<file path="src/rtl/mem_arb_pkg.sv">
// Shared types for the two-port memory arbiter: FSM state encoding, owner IDs
// and the data-path widths that are fixed by the memory interface.
package mem_arb_pkg;

  localparam int DW = 32;  // memory word width
  localparam int BW = 4;   // byte-enable lanes per word

  typedef enum logic [1:0] {
    IDLE  = 2'd0,
    ISSUE = 2'd1,
    WAIT  = 2'd2,
    ACK   = 2'd3
  } state_t;

  typedef enum logic {
    OWN_C = 1'b0,
    OWN_D = 1'b1
  } owner_t;

  // The port that did not own the previous access; used to break ties.
  function automatic owner_t other_owner(input owner_t o);
    return (o == OWN_C) ? OWN_D : OWN_C;
  endfunction

endpackage

</file>
<file path="src/rtl/mem_arb_rr.sv">
// Two-way round-robin picker. A single requester is granted directly; when
// both request, the port that did not own the last access wins.
module mem_arb_rr
  import mem_arb_pkg::*;
(
  input  logic   c_req,
  input  logic   d_req,
  input  owner_t last_owner,
  output logic   grant_valid,
  output owner_t grant_id
);

  // Grant decode: purely combinational, evaluated only while the FSM idles.
  always_comb begin
    // NOTE: every output gets a default first so no path leaves it unassigned (no latch).
    grant_valid = c_req | d_req;
    grant_id    = OWN_C;
    if (c_req && d_req) begin
      grant_id = other_owner(last_owner);
    end else if (d_req) begin
      grant_id = OWN_D;
    end
  end

endmodule

</file>
<file path="src/rtl/mem_arbiter.sv">
// Shares one single-port synchronous word memory between the processor
// controller (port C) and the debug/program loader (port D). Each access runs
// IDLE -> ISSUE -> WAIT (MEM_LAT cycles) -> ACK, so one access takes
// MEM_LAT+3 cycles including the IDLE cycle that samples the request.
// Every output is a register or a decode of the state register.
module mem_arbiter
  import mem_arb_pkg::*;
#(
  parameter int AW      = 10,
  parameter int MEM_LAT = 1,   // 1..15, issue cycle to valid m_rdata
  parameter int CW      = 4    // must hold MEM_LAT-1
) (
  input  logic          clk,
  input  logic          reset,

  input  logic          c_req,
  input  logic          c_we,
  input  logic [BW-1:0] c_be,
  input  logic [AW-1:0] c_addr,
  input  logic [DW-1:0] c_wdata,
  output logic [DW-1:0] c_rdata,
  output logic          c_ack,

  input  logic          d_req,
  input  logic          d_we,
  input  logic [BW-1:0] d_be,
  input  logic [AW-1:0] d_addr,
  input  logic [DW-1:0] d_wdata,
  output logic [DW-1:0] d_rdata,
  output logic          d_ack,

  output logic          m_en,
  output logic          m_we,
  output logic [BW-1:0] m_be,
  output logic [AW-1:0] m_addr,
  output logic [DW-1:0] m_wdata,
  input  logic [DW-1:0] m_rdata,

  output logic          busy
);

  state_t        state;
  owner_t        owner;       // port that owns the access in flight
  owner_t        last_owner;  // owner of the most recently acked access
  logic          req_we;      // latched direction of the access in flight
  logic [CW-1:0] cnt;         // remaining WAIT cycles before m_rdata is valid

  logic          grant_valid;
  owner_t        grant_id;

  logic          sel_we;
  logic [BW-1:0] sel_be;
  logic [AW-1:0] sel_addr;
  logic [DW-1:0] sel_wdata;

  mem_arb_rr u_rr (
    .c_req       (c_req),
    .d_req       (d_req),
    .last_owner  (last_owner),
    .grant_valid (grant_valid),
    .grant_id    (grant_id)
  );

  // Route the granted port's request fields toward the request registers.
  always_comb begin
    sel_we    = c_we;
    sel_be    = c_be;
    sel_addr  = c_addr;
    sel_wdata = c_wdata;
    if (grant_id == OWN_D) begin
      sel_we    = d_we;
      sel_be    = d_be;
      sel_addr  = d_addr;
      sel_wdata = d_wdata;
    end
  end

  // Access sequencer: owns the state, latency counter, request registers,
  // memory strobes, per-port read data and ack pulses.
  always_ff @(posedge clk or posedge reset) begin
    if (reset) begin
      state      <= IDLE;
      owner      <= OWN_C;
      last_owner <= OWN_D;
      req_we     <= 1'b0;
      cnt        <= '0;
      m_en       <= 1'b0;
      m_we       <= 1'b0;
      m_be       <= '0;
      m_addr     <= '0;
      m_wdata    <= '0;
      c_rdata    <= '0;
      d_rdata    <= '0;
      c_ack      <= 1'b0;
      d_ack      <= 1'b0;
    end else begin
      // NOTE: non-blocking assignments throughout, so every read below sees the pre-edge value.
      c_ack <= 1'b0;
      d_ack <= 1'b0;
      case (state)
        IDLE: begin
          if (grant_valid) begin
            owner   <= grant_id;
            req_we  <= sel_we;
            m_en    <= 1'b1;
            m_we    <= sel_we;
            m_be    <= sel_be;
            m_addr  <= sel_addr;
            m_wdata <= sel_wdata;
            state   <= ISSUE;
          end
        end
        ISSUE: begin
          // The strobe lasts exactly one cycle; address and data stay latched.
          m_en  <= 1'b0;
          m_we  <= 1'b0;
          cnt   <= CW'(MEM_LAT - 1);
          state <= WAIT;
        end
        WAIT: begin
          if (cnt != '0) begin
            cnt <= cnt - CW'(1);
          end else begin
            if (!req_we) begin
              if (owner == OWN_C) c_rdata <= m_rdata;
              else                d_rdata <= m_rdata;
            end
            if (owner == OWN_C) c_ack <= 1'b1;
            else                d_ack <= 1'b1;
            state <= ACK;
          end
        end
        ACK: begin
          last_owner <= owner;
          state      <= IDLE;
        end
        default: state <= IDLE;
      endcase
    end
  end

  assign busy = (state != IDLE);

endmodule

</file>
<file path="config.mk">
export PLATFORM = ihp-sg13g2
export DESIGN_NAME = mem_arbiter
export DESIGN_NICKNAME = d
export VERILOG_FILES = /design/src/rtl/mem_arb_pkg.sv /design/src/rtl/mem_arb_rr.sv /design/src/rtl/mem_arbiter.sv
export SDC_FILE = /design/constraint.sdc
export NUM_CORES = 1
export LEC_CHECK = 0
export ABC_CLOCK_PERIOD_IN_PS = 6100
export BUFFER_PORTS_ARGS = -buffer_cell sg13g2_buf_1
export CAP_MARGIN = 0
export CORE_ASPECT_RATIO = 0.9
export CORE_MARGIN = 18
export CORE_UTILIZATION = 49
export CTS_BUF_LIST = sg13g2_buf_8
export DETAILED_ROUTE_END_ITERATION = 16
export PLACE_DENSITY = 0.93
export SLEW_MARGIN = 20
export SYNTH_ARGS = -nofsm -noshare
export SYNTH_HDL_FRONTEND = slang
export SYNTH_HIERARCHICAL = 1
export SYNTH_SLANG_ARGS = --single-unit
export TNS_END_PERCENT = 1
</file>
<file path="constraint.sdc">
create_clock -name clk -period 6.1 [get_ports clk]
set_clock_uncertainty 0.15 [all_clocks]
set_input_delay 0.61 -clock clk [delete_from_list [all_inputs] [get_ports clk]]
set_output_delay 0.61 -clock clk [all_outputs]
set_load 0.01 [all_outputs]
</file>
# ---- Word level (Yosys, flattened, before mapping)
# Index checks and enable logic that the tools add are counted.
# Widths: inputs -> output; s select.
dict set report totals {
  output_inout_bits 115
  ram_bits 0
  inputBits 130
  mem_bits_ro 0
  n_memories 0
  latch_bits 0
  wordCells 59
  regBits 123
}
dict set report op_classes {
  n_eq_ne 6
  multipliers 0
  shifts 0
  n_bitwise 4
  order_cmp 0
  div 0
  muxes 22
  reduce_logical 12
  addsub 1
}
# operator count
set op_table {}
lappend op_table {{$mux 32} 1}
lappend op_table {{$mux 1} 12}
lappend op_table {{$mux 10} 1}
lappend op_table {{$mux 4} 2}
lappend op_table {{$pmux 2 s4} 1}
lappend op_table {{$pmux 4 s2} 1}
lappend op_table {{$reduce_and 2->1} 4}
lappend op_table {{$reduce_and 4->1} 2}
lappend op_table {{$ne 2x2->1 const B} 3}
lappend op_table {{$reduce_bool 2->1} 3}
lappend op_table {{$eq 2x2->1 const B} 2}
lappend op_table {{$mux 2} 2}
lappend op_table {{$pmux 1 s2} 2}
lappend op_table {{$reduce_bool 4->1} 1}
lappend op_table {{$sub 4x1->4 const B} 1}
lappend op_table {{$not 1->1} 3}
lappend op_table {{$eq 2x1->1 const B} 1}
lappend op_table {{$logic_not 2->1} 1}
lappend op_table {{$logic_and 1x1->1} 1}
lappend op_table {{$or 1x1->1} 1}

# ---- Logic depth before layout (Yosys ltp)
# Gate-level depths: netlist of run 1.
dict set report depth {
  depth_word 5
  ltp_mapped 8
}

# ---- Modules after synthesis
# Netlist of run 1, hierarchy kept.
# mod area_each_um2 n_inst cells_per_inst seq_area_each_um2
set modules_own_cells {}
lappend modules_own_cells {mem_arbiter 9683.3 1 354 6025.6}
lappend modules_own_cells {mem_arb_rr 23.6 1 3 0.0}

# ---- Worst setup path before layout of run 1
# Ideal clock, no wire load.
dict set report synth_timing {
  kind {in2reg}
  from {input port d_req}
  to {register m_wdata[0]}
  setup_time_ps 122
  path_buffers 3
  arrival_ps 1357
  path_slack_ps 4471
  path_stages 7
  path_cell_list {inv_1 a21oi_1 buf_1 buf_2 buf_2 mux2_1 mux2_1}
}
dict set report synth_via {
  elab_chain_cells 3
  elab_cells_between_ends 6
  cone_classes {mux (3); bitwise (1); reduce/logical (2)}
}
# item line_no
set synth_lines {}
lappend synth_lines {{start, declared} mem_arbiter.sv:24} ;# input logic d_req,
lappend synth_lines {{$mux 1 or $logic_and 1x1->1 (tied branches)} {mem_arb_rr.sv:20, mem_arb_rr.sv:18}}
lappend synth_lines {{$mux 1 *} mem_arb_rr.sv:18} ;# if (c_req && d_req) begin
lappend synth_lines {{net grant_id} mem_arbiter.sv:49} ;# owner_t grant_id;
lappend synth_lines {{$mux 32 *} mem_arbiter.sv:70} ;# if (grant_id == OWN_D) begin
lappend synth_lines {{end signal, assigned} mem_arbiter.sv:109} ;# m_wdata <= sel_wdata;
lappend synth_lines {{end, declared} mem_arbiter.sv:36} ;# output logic [DW-1:0] m_wdata,
# Mark *: on every way through the listed nets, which the timed path passes. The rest lies on a longest branch.
# A chain may end at the register's enable or synchronous reset.

# ---- Worst setup path in the final report of run 1
dict set report layout_timing {
  from {input port d_req}
  to {register m_wdata[25]}
}
dict set report layout_via {
  elab_cells_between_ends 6
  cone_classes {mux (3); bitwise (1); reduce/logical (2)}
}
# item line_no
set layout_rtl {}
lappend layout_rtl {{$or 1x1->1} mem_arb_rr.sv:16} ;# grant_valid = c_req | d_req;
lappend layout_rtl {{net grant_valid} mem_arbiter.sv:48} ;# logic grant_valid;
lappend layout_rtl {{$reduce_and 2->1 (no line)} -}
# The timed path passes the listed nets, and every way through them passes these cells.

==> results of run 1 <==
## cells in the final DEF (no fill, tap or decap), types with 2 or more instances in the layout
| master | count |
|---|---|
| buf_1 | 288 |
| mux2_1 | 157 |
| dfrbpq_1 | 123 |
| buf_8 | 49 |
| inv_1 | 14 |
| o21ai_1 | 7 |
| nand2_1 | 6 |
| nor2b_1 | 5 |
| nor2_1 | 5 |
| a21oi_1 | 5 |
| nand4_1 | 3 |
| nand2b_1 | 3 |
| a22oi_1 | 3 |
| or2_1 | 2 |
## critical path, delay by kind of cell
family	cells	cell delay (ns)
AND/OR/NAND/NOR	3	0.49
multiplexers	1	0.21
buffers and inverters	5	0.92
## metal layers
layer,vias to the layer above,routed length [um],part of all wire
Metal5,-,0,0
Metal3,61,8399,0.38
Metal4,0,343,0.016
Metal1,2014,-,-
Metal2,1898,13240,0.60
## synthesized netlist by cell type, types with 2 or more instances
cell type / count / area [um2]
a21oi_1: 5 / 45.36
buf_1: 6 / 43.55
nand2_1: 6 / 43.55
inv_1: 9 / 48.99
nand4_1: 3 / 32.66
nor2_1: 5 / 36.29
buf_4: 3 / 43.55
or2_1: 2 / 18.14
o21ai_1: 7 / 63.50
dfrbpq_1: 123 / 6026
a22oi_1: 3 / 32.55
nand2b_1: 3 / 27.22
buf_8: 10 / 235.9
nor2b_1: 5 / 45.36
mux2_1: 157 / 2849
buf_2: 3 / 27.22
## registers in the layout, summed over array words and instances, names as in the netlist
signal and cells:
c_ack 1, m_we 1, d_ack 1, d_rdata 32, c_rdata 32, req_we 1, cnt 4, m_be 4
m_wdata 32, owner 1, last_owner 1, state 2, m_en 1, m_addr 10
## per-stage QoR
stage | hold WS [ns] | util | setup slack, ns | cells
global route | 0.1681 | 0.6457 | 3.791 | 677
detailed placement | 0.1401 | 0.5853 | 3.603 | 623
finish | 0.1507 | 0.6457 | 3.884 | 677
CTS | 0.1525 | 0.6457 | 3.898 | 677
global placement | 0.1262 | 0.5853 | 3.699 | 623
floorplan | 0.1112 | - | 3.027 | 357
## worst max-delay path by stage
stage,endpoint,cells after the start,startpoint
2_1_floorplan,c_ack,1,reset
3_3_place_gp,m_addr[0],9,c_req
3_5_place_dp,m_addr[0],9,d_req
4_1_cts,m_wdata[25],9,d_req
5_1_grt,m_addr[5],9,d_req
6_report,m_wdata[25],9,d_req
## where the power goes
group	switching, W	total [W]	internal, W
clock	0.000273	0.000861	0.000588
combinational	0.000390	0.000837	0.000448
sequential	0.000148	0.00179	0.00164
## logic make-up (layout without fill, tap and decap cells)
kind of cell	Yosys count	after routing
compound gates	16	16
xor+xnor	1	1
buf+inv	31	351
flops	123	123
mux	157	157
simple gates	29	29
## area by class of cell
cell class              instances  share of cell area
repair buffers                288              0.1655
multi-input cells             203              0.2599
flip-flops and latches        123              0.4771
clock inverters                 5            0.002155
clock buffers                  49             0.09151
inverters                       9            0.003879
==> impl_metrics.tcl, run 1 <==
set metrics [dict create \
    top_usage_layer "Metal2" \
    slew_headroom 0.8462 \
    slew_violations 0 \
    ir_worst_vdd_uv 2583 \
    reg2reg_from "last_owner" \
    num_io_pins 245 \
    p_per_area_mw_per_mm2 275.9 \
    synth_ff_type "dfrbpq_1" \
    worstSetupPathType "in2reg" \
    fmax_mhz 451.3 \
    drv_cap 0 \
    power.leakage_nw 539.2 \
    tightest_slew_ns 0.3857 \
    syn_avg_cell_area_um2 27.19 \
    synth_xor_area_frac 0.001495 \
    n_tap_cell 0 \
    numCtsBuffers 49 \
    metal2_usage 0.2590 \
    metal3_usage 0.1281 \
    drt-total-wl_um 21990 \
    grt_setup_unrepaired "no" \
    setup_violations 0 \
    ant_nets 0 \
    fin_area_mm2 0.01263 \
    cp.required_ns 6.12 \
    setup_tns_ns 0 \
    die_x_um 184.4 \
    multi_input_area_mm2 0.003282 \
    place_area_mm2 0.01145 \
    antenna_found_initial 0 \
    route.vias.total 3973 \
    clk_latency_ns 0.29 \
    hold_start "req_we" \
    grt_max_degree 17 \
    root_buffer "buf_8" \
    port_buffers 244 \
    ff_latch_area_mm2 0.006026 \
    synth_mux_area_frac 0.2935 \
    slowest_delay_ns 0.27 \
    use_metal4 0.002602 \
    cts.htree.levels 5 \
    vias_per_cell 5.869 \
    worst-r2r-cell-count 8 \
    cp_cell_sequence "buf_1 -> or2_1 -> nor2b_1 -> and2_1 -> buf_1 -> buf_1 -> buf_1 -> buf_1 -> mux2_1" \
    die_area_mm2 0.03125 \
    die_h_um 169.5 \
    overflow 0 \
    critPathMostFrequentCell "buf_1" \
    cts_resized 0 \
    total_power_w 0.003485 \
    synth-simple-area-share 0.02729 \
    clkSlewWorstSetupHoldPaths_ns 0.02 \
    r2r_slack_ns 4.07 \
    ys_types 23 \
    synth_compound_area_frac 0.01588 \
    drt_iter0_markers 139 \
    r2r-end "m_addr[5]" \
    clkSinkCount 123 \
    synthCells 357 \
    finalCriticalPeriod_ns 2.216 \
    grtUsageTotal 0.09351 \
    crit_path_end_kind "flop" \
    hp-class "reg2reg" \
    drc 0 \
    diodes 0 \
    synth_comb_area_leader "multiplexers" \
    cp_max_fo 8 \
    post_route_cells_drive_above_1_share 0.07386 \
    grt_pass1_vias 4289 \
    violations "fanout limit" \
    clockBufferDepth 3 \
    min_path_cells 2 \
    tritoncts "done" \
    row_count 35 \
    place.gp.congestion 0.5847 \
    ys_ff_latch 123 \
    first_pass_iters 4 \
    min_period_over_period 0.3633 \
    ys_warn_count 4 \
    drv_fanout 1 \
    cts_setup_buffers 0 \
    fillers 883 \
    syn_nets 487 \
    initial_core_util 0.4963 \
    wire_per_inst_um 32.47 \
    hold_buffers 0 \
    grt_pass1_wl_um 32740 \
    hold_viol 0 \
    area_growth_pct 30.11 \
    ys_seq_area_frac 0.6208 \
    fp.coreArea_mm2 0.01956 \
    synth_area_mm2 0.009707 \
    outcome "finished with violations" \
    worstHoldEndpoint "req_we" \
    place_hpwl_um 17740 \
    layout.nets 804 \
    crit_arrival_ns 2.24 \
    startpoint_type "input port" \
    slowest_stage "buf_1" \
]
No activity file was read; power rests on OpenSTA's default activity.
==> run 2: changes to the inputs <==
--- a/config.mk
+++ b/config.mk
@@ -5,15 +5,15 @@
 export SDC_FILE = /design/constraint.sdc
 export NUM_CORES = 1
 export LEC_CHECK = 0
-export ABC_CLOCK_PERIOD_IN_PS = 6100
+export ABC_CLOCK_PERIOD_IN_PS = 2000
 export BUFFER_PORTS_ARGS = -buffer_cell sg13g2_buf_1
 export CAP_MARGIN = 0
 export CORE_ASPECT_RATIO = 0.9
 export CORE_MARGIN = 18
-export CORE_UTILIZATION = 49
+export CORE_UTILIZATION = 45
 export CTS_BUF_LIST = sg13g2_buf_8
 export DETAILED_ROUTE_END_ITERATION = 16
-export PLACE_DENSITY = 0.93
+export PLACE_DENSITY = 0.9
 export SLEW_MARGIN = 20
 export SYNTH_ARGS = -nofsm -noshare
 export SYNTH_HDL_FRONTEND = slang
==> constraint.sdc (replaced) <==
create_clock -name clk -period 2 [get_ports clk]
set_clock_uncertainty 0.15 [all_clocks]
set_input_delay 0.2 -clock clk [delete_from_list [all_inputs] [get_ports clk]]
set_output_delay 0.2 -clock clk [all_outputs]
set_load 0.01 [all_outputs]
==> run 2 against run 1 <==
Compared with the run above:
- cell count up 5.9%
- design area up 5.0%
- sequential power rose to 3.0 times the previous value
- die area up 7.0%
- flip-flop and latch count unchanged
- critical path depth down 5
- the run still ends with fanout limit unresolved
- register-to-register slack worse by 3.7 ns
==> impl_metrics.tcl, run 2 (same netlist as run 1, synthesis figures left out) <==
set metrics [dict create \
    outcome "finished with violations" \
    violations "fanout limit" \
    wl_metal4_um 600 \
    setup_violations 0 \
    grt_pass1_vias 4428 \
    hp-class "in2reg" \
    reg2reg_from "state[0]" \
    startpoint_type "flop" \
    grt_pass1_wl_um 34470 \
    place_hpwl_um 18030 \
    die_x_um 190.8 \
    grt_max_degree 17 \
    place_area_mm2 0.01156 \
    fp.coreArea_mm2 0.02103 \
    drc 0 \
    diodes 0 \
    finalCriticalPeriod_ns 1.629 \
    layout_common_cells "buf_1, mux2_1, dfrbpq_1, buf_8, dlygate4sd3_1" \
    setup_ws_ns 0.3707 \
    routed.top_layer "Metal4" \
    cp_max_fo 8 \
    area_growth_pct 36.64 \
    slowest_delay_ns 0.48 \
    initial_core_util 0.4615 \
    reg_top3 "c_rdata x32, d_rdata x32, m_wdata x32" \
    vias_per_cell 5.718 \
    pre_cts_slack_ns 0.4079 \
    pwr-share-seq 0.507 \
    detailroute.wirelength.metal3_um 8762 \
    fmax_mhz 613.8 \
    wirelength_metal2_um 13790 \
    clkSlewWorstSetupHoldPaths_ns 0.02 \
    hold_start "d_wdata[25]" \
    post_route_cells_drive_above_1_share 0.09066 \
    crit_arrival_ns 1.65 \
    fin_area_mm2 0.01326 \
    layout.nets 844 \
    grtUsageTotal 0.09163 \
    clk_latency_ns 0.29 \
    min_period_over_period 0.8147 \
    overflow 0 \
    worstSetupPathType "reg2reg" \
    power.leakage_nw 606.9 \
    fillers 960 \
    num_io_pins 245 \
    p_per_area_mw_per_mm2 808.9 \
    slew_headroom 0.7992 \
    grt_setup_unrepaired "no" \
    drv_fanout 1 \
    route.vias.total 4100 \
    hold_viol 0 \
    layout_commonest_cell "buf_1" \
    swShare 0.2338 \
    crit_path_end_kind "flop" \
    clockBufferDepth 3 \
    port_buffers 244 \
    wire_per_inst_um 32.29 \
    cp.required_ns 2.02 \
    drt_iter0_markers 195 \
    cts.htree.levels 5 \
    first_pass_iters 4 \
    drv_cap 0 \
    root_buffer "buf_8" \
    power.switching_w 0.002508 \
    p_int_w 0.008220 \
    numCtsBuffers 49 \
    die_area_mm2 0.03346 \
    tightest_slew_ns 0.5035 \
    worst-r2r-cell-count 4 \
    ant_nets 0 \
    place.gp.congestion 0.5801 \
    ir_worst_vdd_uv 6470 \
    clkSinkCount 123 \
    pwr-share-clk 0.245 \
    row_count 36 \
    cp_cell_sequence "nor4_2 -> nand4_1 -> buf_2 -> mux2_1" \
    tritoncts "done" \
    setup.worst_path.start "state[0]" \
    die_h_um 175.3 \
    slowest_stage "nand4_1" \
    drt-total-wl_um 23150 \
    setup_tns_ns 0 \
    slew_violations 0 \
    n_tap_cell 0 \
    min_path_cells 3 \
    p_comb_frac 0.247 \
    antenna_found_initial 0 \
]
==> run 2: cell type report <==
type / instances / area [um2] / share of cell area
Clock buffer: 49 / 1156 / 0.08714
Clock inverter: 5 / 27.22 / 0.002052
Inverter: 9 / 50.80 / 0.003830
Multi-Input combinational cell: 203 / 3282 / 0.2475
Sequential cell: 123 / 6026 / 0.4543
Timing Repair Buffer: 328 / 2722 / 0.2052
==> run 2: what timing repair did <==
item | CTS | global route
endpoints found under the hold margin | 64 | 0
setup buffers | 0 | 0
hold buffers | 32 | 0
gates resized for setup | 0 | 0
==> run 2: worst paths after layout <==
path                                     to  slack [ns]
worst max-delay path             c_rdata[0]        0.37
worst min-delay path            m_wdata[25]        0.03
worst max register to register   c_rdata[0]        0.37
worst min register to register   last_owner        0.14
max in group asynchronous       d_rdata[22]        0.98
min in group asynchronous       m_wdata[30]        0.17
==> run 2: per-layer routing <==
metal   vias to the layer above  GRT usage
Metal5                        -          0
Metal4                        0   0.002391
Metal3                       67     0.1245
Metal2                     1941     0.2546
Metal1                     2092          -
==> run 2: worst max-delay path: cells and delay by family (launching register included) <==
family | cells | cell delay (ns)
buffers and inverters | 1 | 0.26
flip-flops | 1 | 0.23
multiplexers | 1 | 0.17
AND/OR/NAND/NOR | 2 | 0.69
==> run 2: through the flow <==
| step | cells | utilization | hold slack (ns) | power (W) |
|---|---|---|---|---|
| after global placement | 631 | 0.5495 | 0.1260 | 0.007937 |
| final | 717 | 0.6306 | 0.03109 | 0.01073 |
| after floorplan | 357 | - | 0.1112 | 0.007028 |
| after detailed placement | 631 | 0.5495 | 0.1383 | 0.008080 |
| after CTS | 717 | 0.6306 | 0.01668 | 0.01076 |
| after global routing | 717 | 0.6306 | 0.002919 | 0.01120 |
==> run 2: power groups by stage <==
stage               Sequential, W  Combinational [W]  Clock [W]
floorplan                 0.00558            0.00145          0
global placement          0.00540            0.00254          0
detailed placement        0.00545            0.00263          0
CTS                       0.00544            0.00269    0.00263
global route              0.00554            0.00288    0.00278
finish                    0.00544            0.00265    0.00263
==> run 3: changes to the inputs <==
--- a/config.mk
+++ b/config.mk
@@ -5,7 +5,7 @@
 export SDC_FILE = /design/constraint.sdc
 export NUM_CORES = 1
 export LEC_CHECK = 0
-export ABC_CLOCK_PERIOD_IN_PS = 2000
+export ABC_CLOCK_PERIOD_IN_PS = 1300
 export BUFFER_PORTS_ARGS = -buffer_cell sg13g2_buf_1
 export CAP_MARGIN = 0
 export CORE_ASPECT_RATIO = 0.9
==> constraint.sdc (replaced) <==
create_clock -name clk -period 1.3 [get_ports clk]
set_clock_uncertainty 0.15 [all_clocks]
set_input_delay 0.13 -clock clk [delete_from_list [all_inputs] [get_ports clk]]
set_output_delay 0.13 -clock clk [all_outputs]
set_load 0.01 [all_outputs]
==> run 3 against run 2 <==
Compared with the run above:
- the flow still finishes with violations (fanout limit)
- non-clock buffer count increased by 98
- die area did not move
- sequential share of layout area down 5.2 points
- largest cell class unchanged
- hold slack lost 0.0033 ns
- critical path depth grew 1
- largest power group unchanged
==> impl_metrics.tcl, run 3 (same netlist as run 1, synthesis figures left out) <==
set metrics [dict create \
    outcome "finished with violations" \
    violations "fanout limit" \
    pwr-share-seq 0.493 \
    cp.required_ns 1.32 \
    setup.worst_path.start "state[1]" \
    power.switching_w 0.004006 \
    hp-class "in2reg" \
    hold_viol 0 \
    grt_pass1_vias 5015 \
    startpoint_type "flop" \
    n_tap_cell 0 \
    die_area_mm2 0.03346 \
    drv_cap 0 \
    p_int_w 0.01296 \
    tritoncts "done" \
    drc 0 \
    vias_per_cell 5.874 \
    wire_per_inst_um 34.37 \
    crit_arrival_ns 1.24 \
    worstSetupPathType "reg2reg" \
    place.gp.congestion 0.5609 \
    layout_commonest_cell "buf_1" \
    antenna_found_initial 0 \
    p_per_area_mw_per_mm2 1132 \
    cts.htree.levels 5 \
    setup_tns_ns 0 \
    swShare 0.2361 \
    r2r-end "c_rdata[9]" \
    fp.coreArea_mm2 0.02103 \
    setup_ws_ns 0.07802 \
    grt_pass1_wl_um 40920 \
    fillers 796 \
    pre_cts_slack_ns 0.02080 \
    p_comb_frac 0.267 \
    worst-r2r-cell-count 5 \
    drt_iter0_markers 356 \
    min_path_cells 5 \
    tightest_slew_ns 0.2351 \
    root_buffer "buf_8" \
    die_x_um 190.8 \
    ir_worst_vdd_uv 9281 \
    reg2reg_from "state[1]" \
    min_period_over_period 0.9400 \
    drv_fanout 1 \
    route.vias.total 4787 \
    r2r_slack_ns 0.08 \
    clkSinkCount 123 \
    layout_common_cells "buf_1, mux2_1, dlygate4sd3_1, dfrbpq_1, buf_8" \
    num_io_pins 245 \
    hold_start "d_req" \
    power.leakage_nw 543.0 \
    row_count 36 \
    numCtsBuffers 49 \
    grtUsageTotal 0.1108 \
    die_h_um 175.3 \
    reg_top3 "c_rdata x32, d_rdata x32, m_wdata x32" \
    clk_latency_ns 0.29 \
    grt_max_degree 17 \
    slew_headroom 0.9062 \
    fmax_mhz 818.3 \
    setup_violations 0 \
    drt-total-wl_um 28010 \
    clockBufferDepth 3 \
    slew_violations 0 \
    initial_core_util 0.4615 \
    area_growth_pct 54.45 \
    place_hpwl_um 17570 \
    layout.nets 942 \
    overflow 0 \
    worstHoldEndpoint "m_we" \
    port_buffers 244 \
    cp_max_fo 8 \
    ant_nets 0 \
    clkSlewWorstSetupHoldPaths_ns 0.02 \
    diodes 0 \
    pwr-share-clk 0.240 \
    post_route_cells_drive_above_1_share 0.1055 \
    crit_path_end_kind "flop" \
    first_pass_iters 4 \
    finalCriticalPeriod_ns 1.222 \
]
[run 3: cell count changes in the layout (fill, tap and decap cells not counted), sizes merged]
cell / previous run / this run
buf: 345 / 351
dlygate4sd3: 32 / 124
[run 3: through the flow]
stage	power [W]	util	instances	hold slack [ns]	area, um2
floorplan	0.01080	-	357	0.1112	9712
global placement	0.01237	0.5577	636	0.1276	11730
detailed placement	0.01255	0.5577	636	0.1439	11730
CTS	0.01687	0.7102	814	0.00004602	14940
global route	0.01765	0.7128	815	0.03753	14990
finish	0.01697	0.7128	815	0.02774	14990
[run 3: layout make-up]
class                      instances  area (um2)  share of cell area
sequential                       123        6026              0.4019
timing repair buffer             426        4438              0.2960
clock inverter                     5       27.22            0.001815
multi-input combinational        203        3291              0.2195
clock buffer                      49        1156             0.07709
inverter                           9       54.43            0.003631
[run 3: repair_timing]
action,in CTS,in global routing
resized for setup,0,11
endpoints found under the hold margin,111,0
setup endpoints to repair,0,80
setup buffers,0,1
hold buffers,124,0
[run 3: worst max-delay path: stages, from the launching register on]
cell and delay, ns:
dfrbpq_1 0.23, nor2b_2 0.15, nand4_1 0.14, buf_4 0.15, buf_4 0.12, mux2_1 0.16
[run 3: worst max-delay path by stage]
| stage | depth (start not counted) | to |
|---|---|---|
| floorplan | 7 | m_wdata[0] |
| global placement | 6 | m_addr[6] |
| detailed placement | 5 | c_rdata[12] |
| CTS | 5 | c_rdata[5] |
| global route | 5 | c_rdata[9] |
| finish | 5 | c_rdata[9] |
[run 3: layer usage]
layer / routed length (um) / up-vias / track usage / part of all wire
Metal3: 9582 / 183 / 0.1332 / 0.34
Metal2: 16850 / 2323 / 0.3212 / 0.60
Metal4: 1570 / 2 / 0.01182 / 0.056
Metal5: 4 / - / 0 / 0.00014
Metal1: - / 2279 / - / -
[run 3: power by group through the flow]
stage	combinational, W	sequential, W	clock [W]
after global routing	0.00485	0.00850	0.00430
after global placement	0.00407	0.00830	0
after CTS	0.00445	0.00833	0.00408
final	0.00453	0.00837	0.00407
after detailed placement	0.00419	0.00836	0
after floorplan	0.00223	0.00858	0
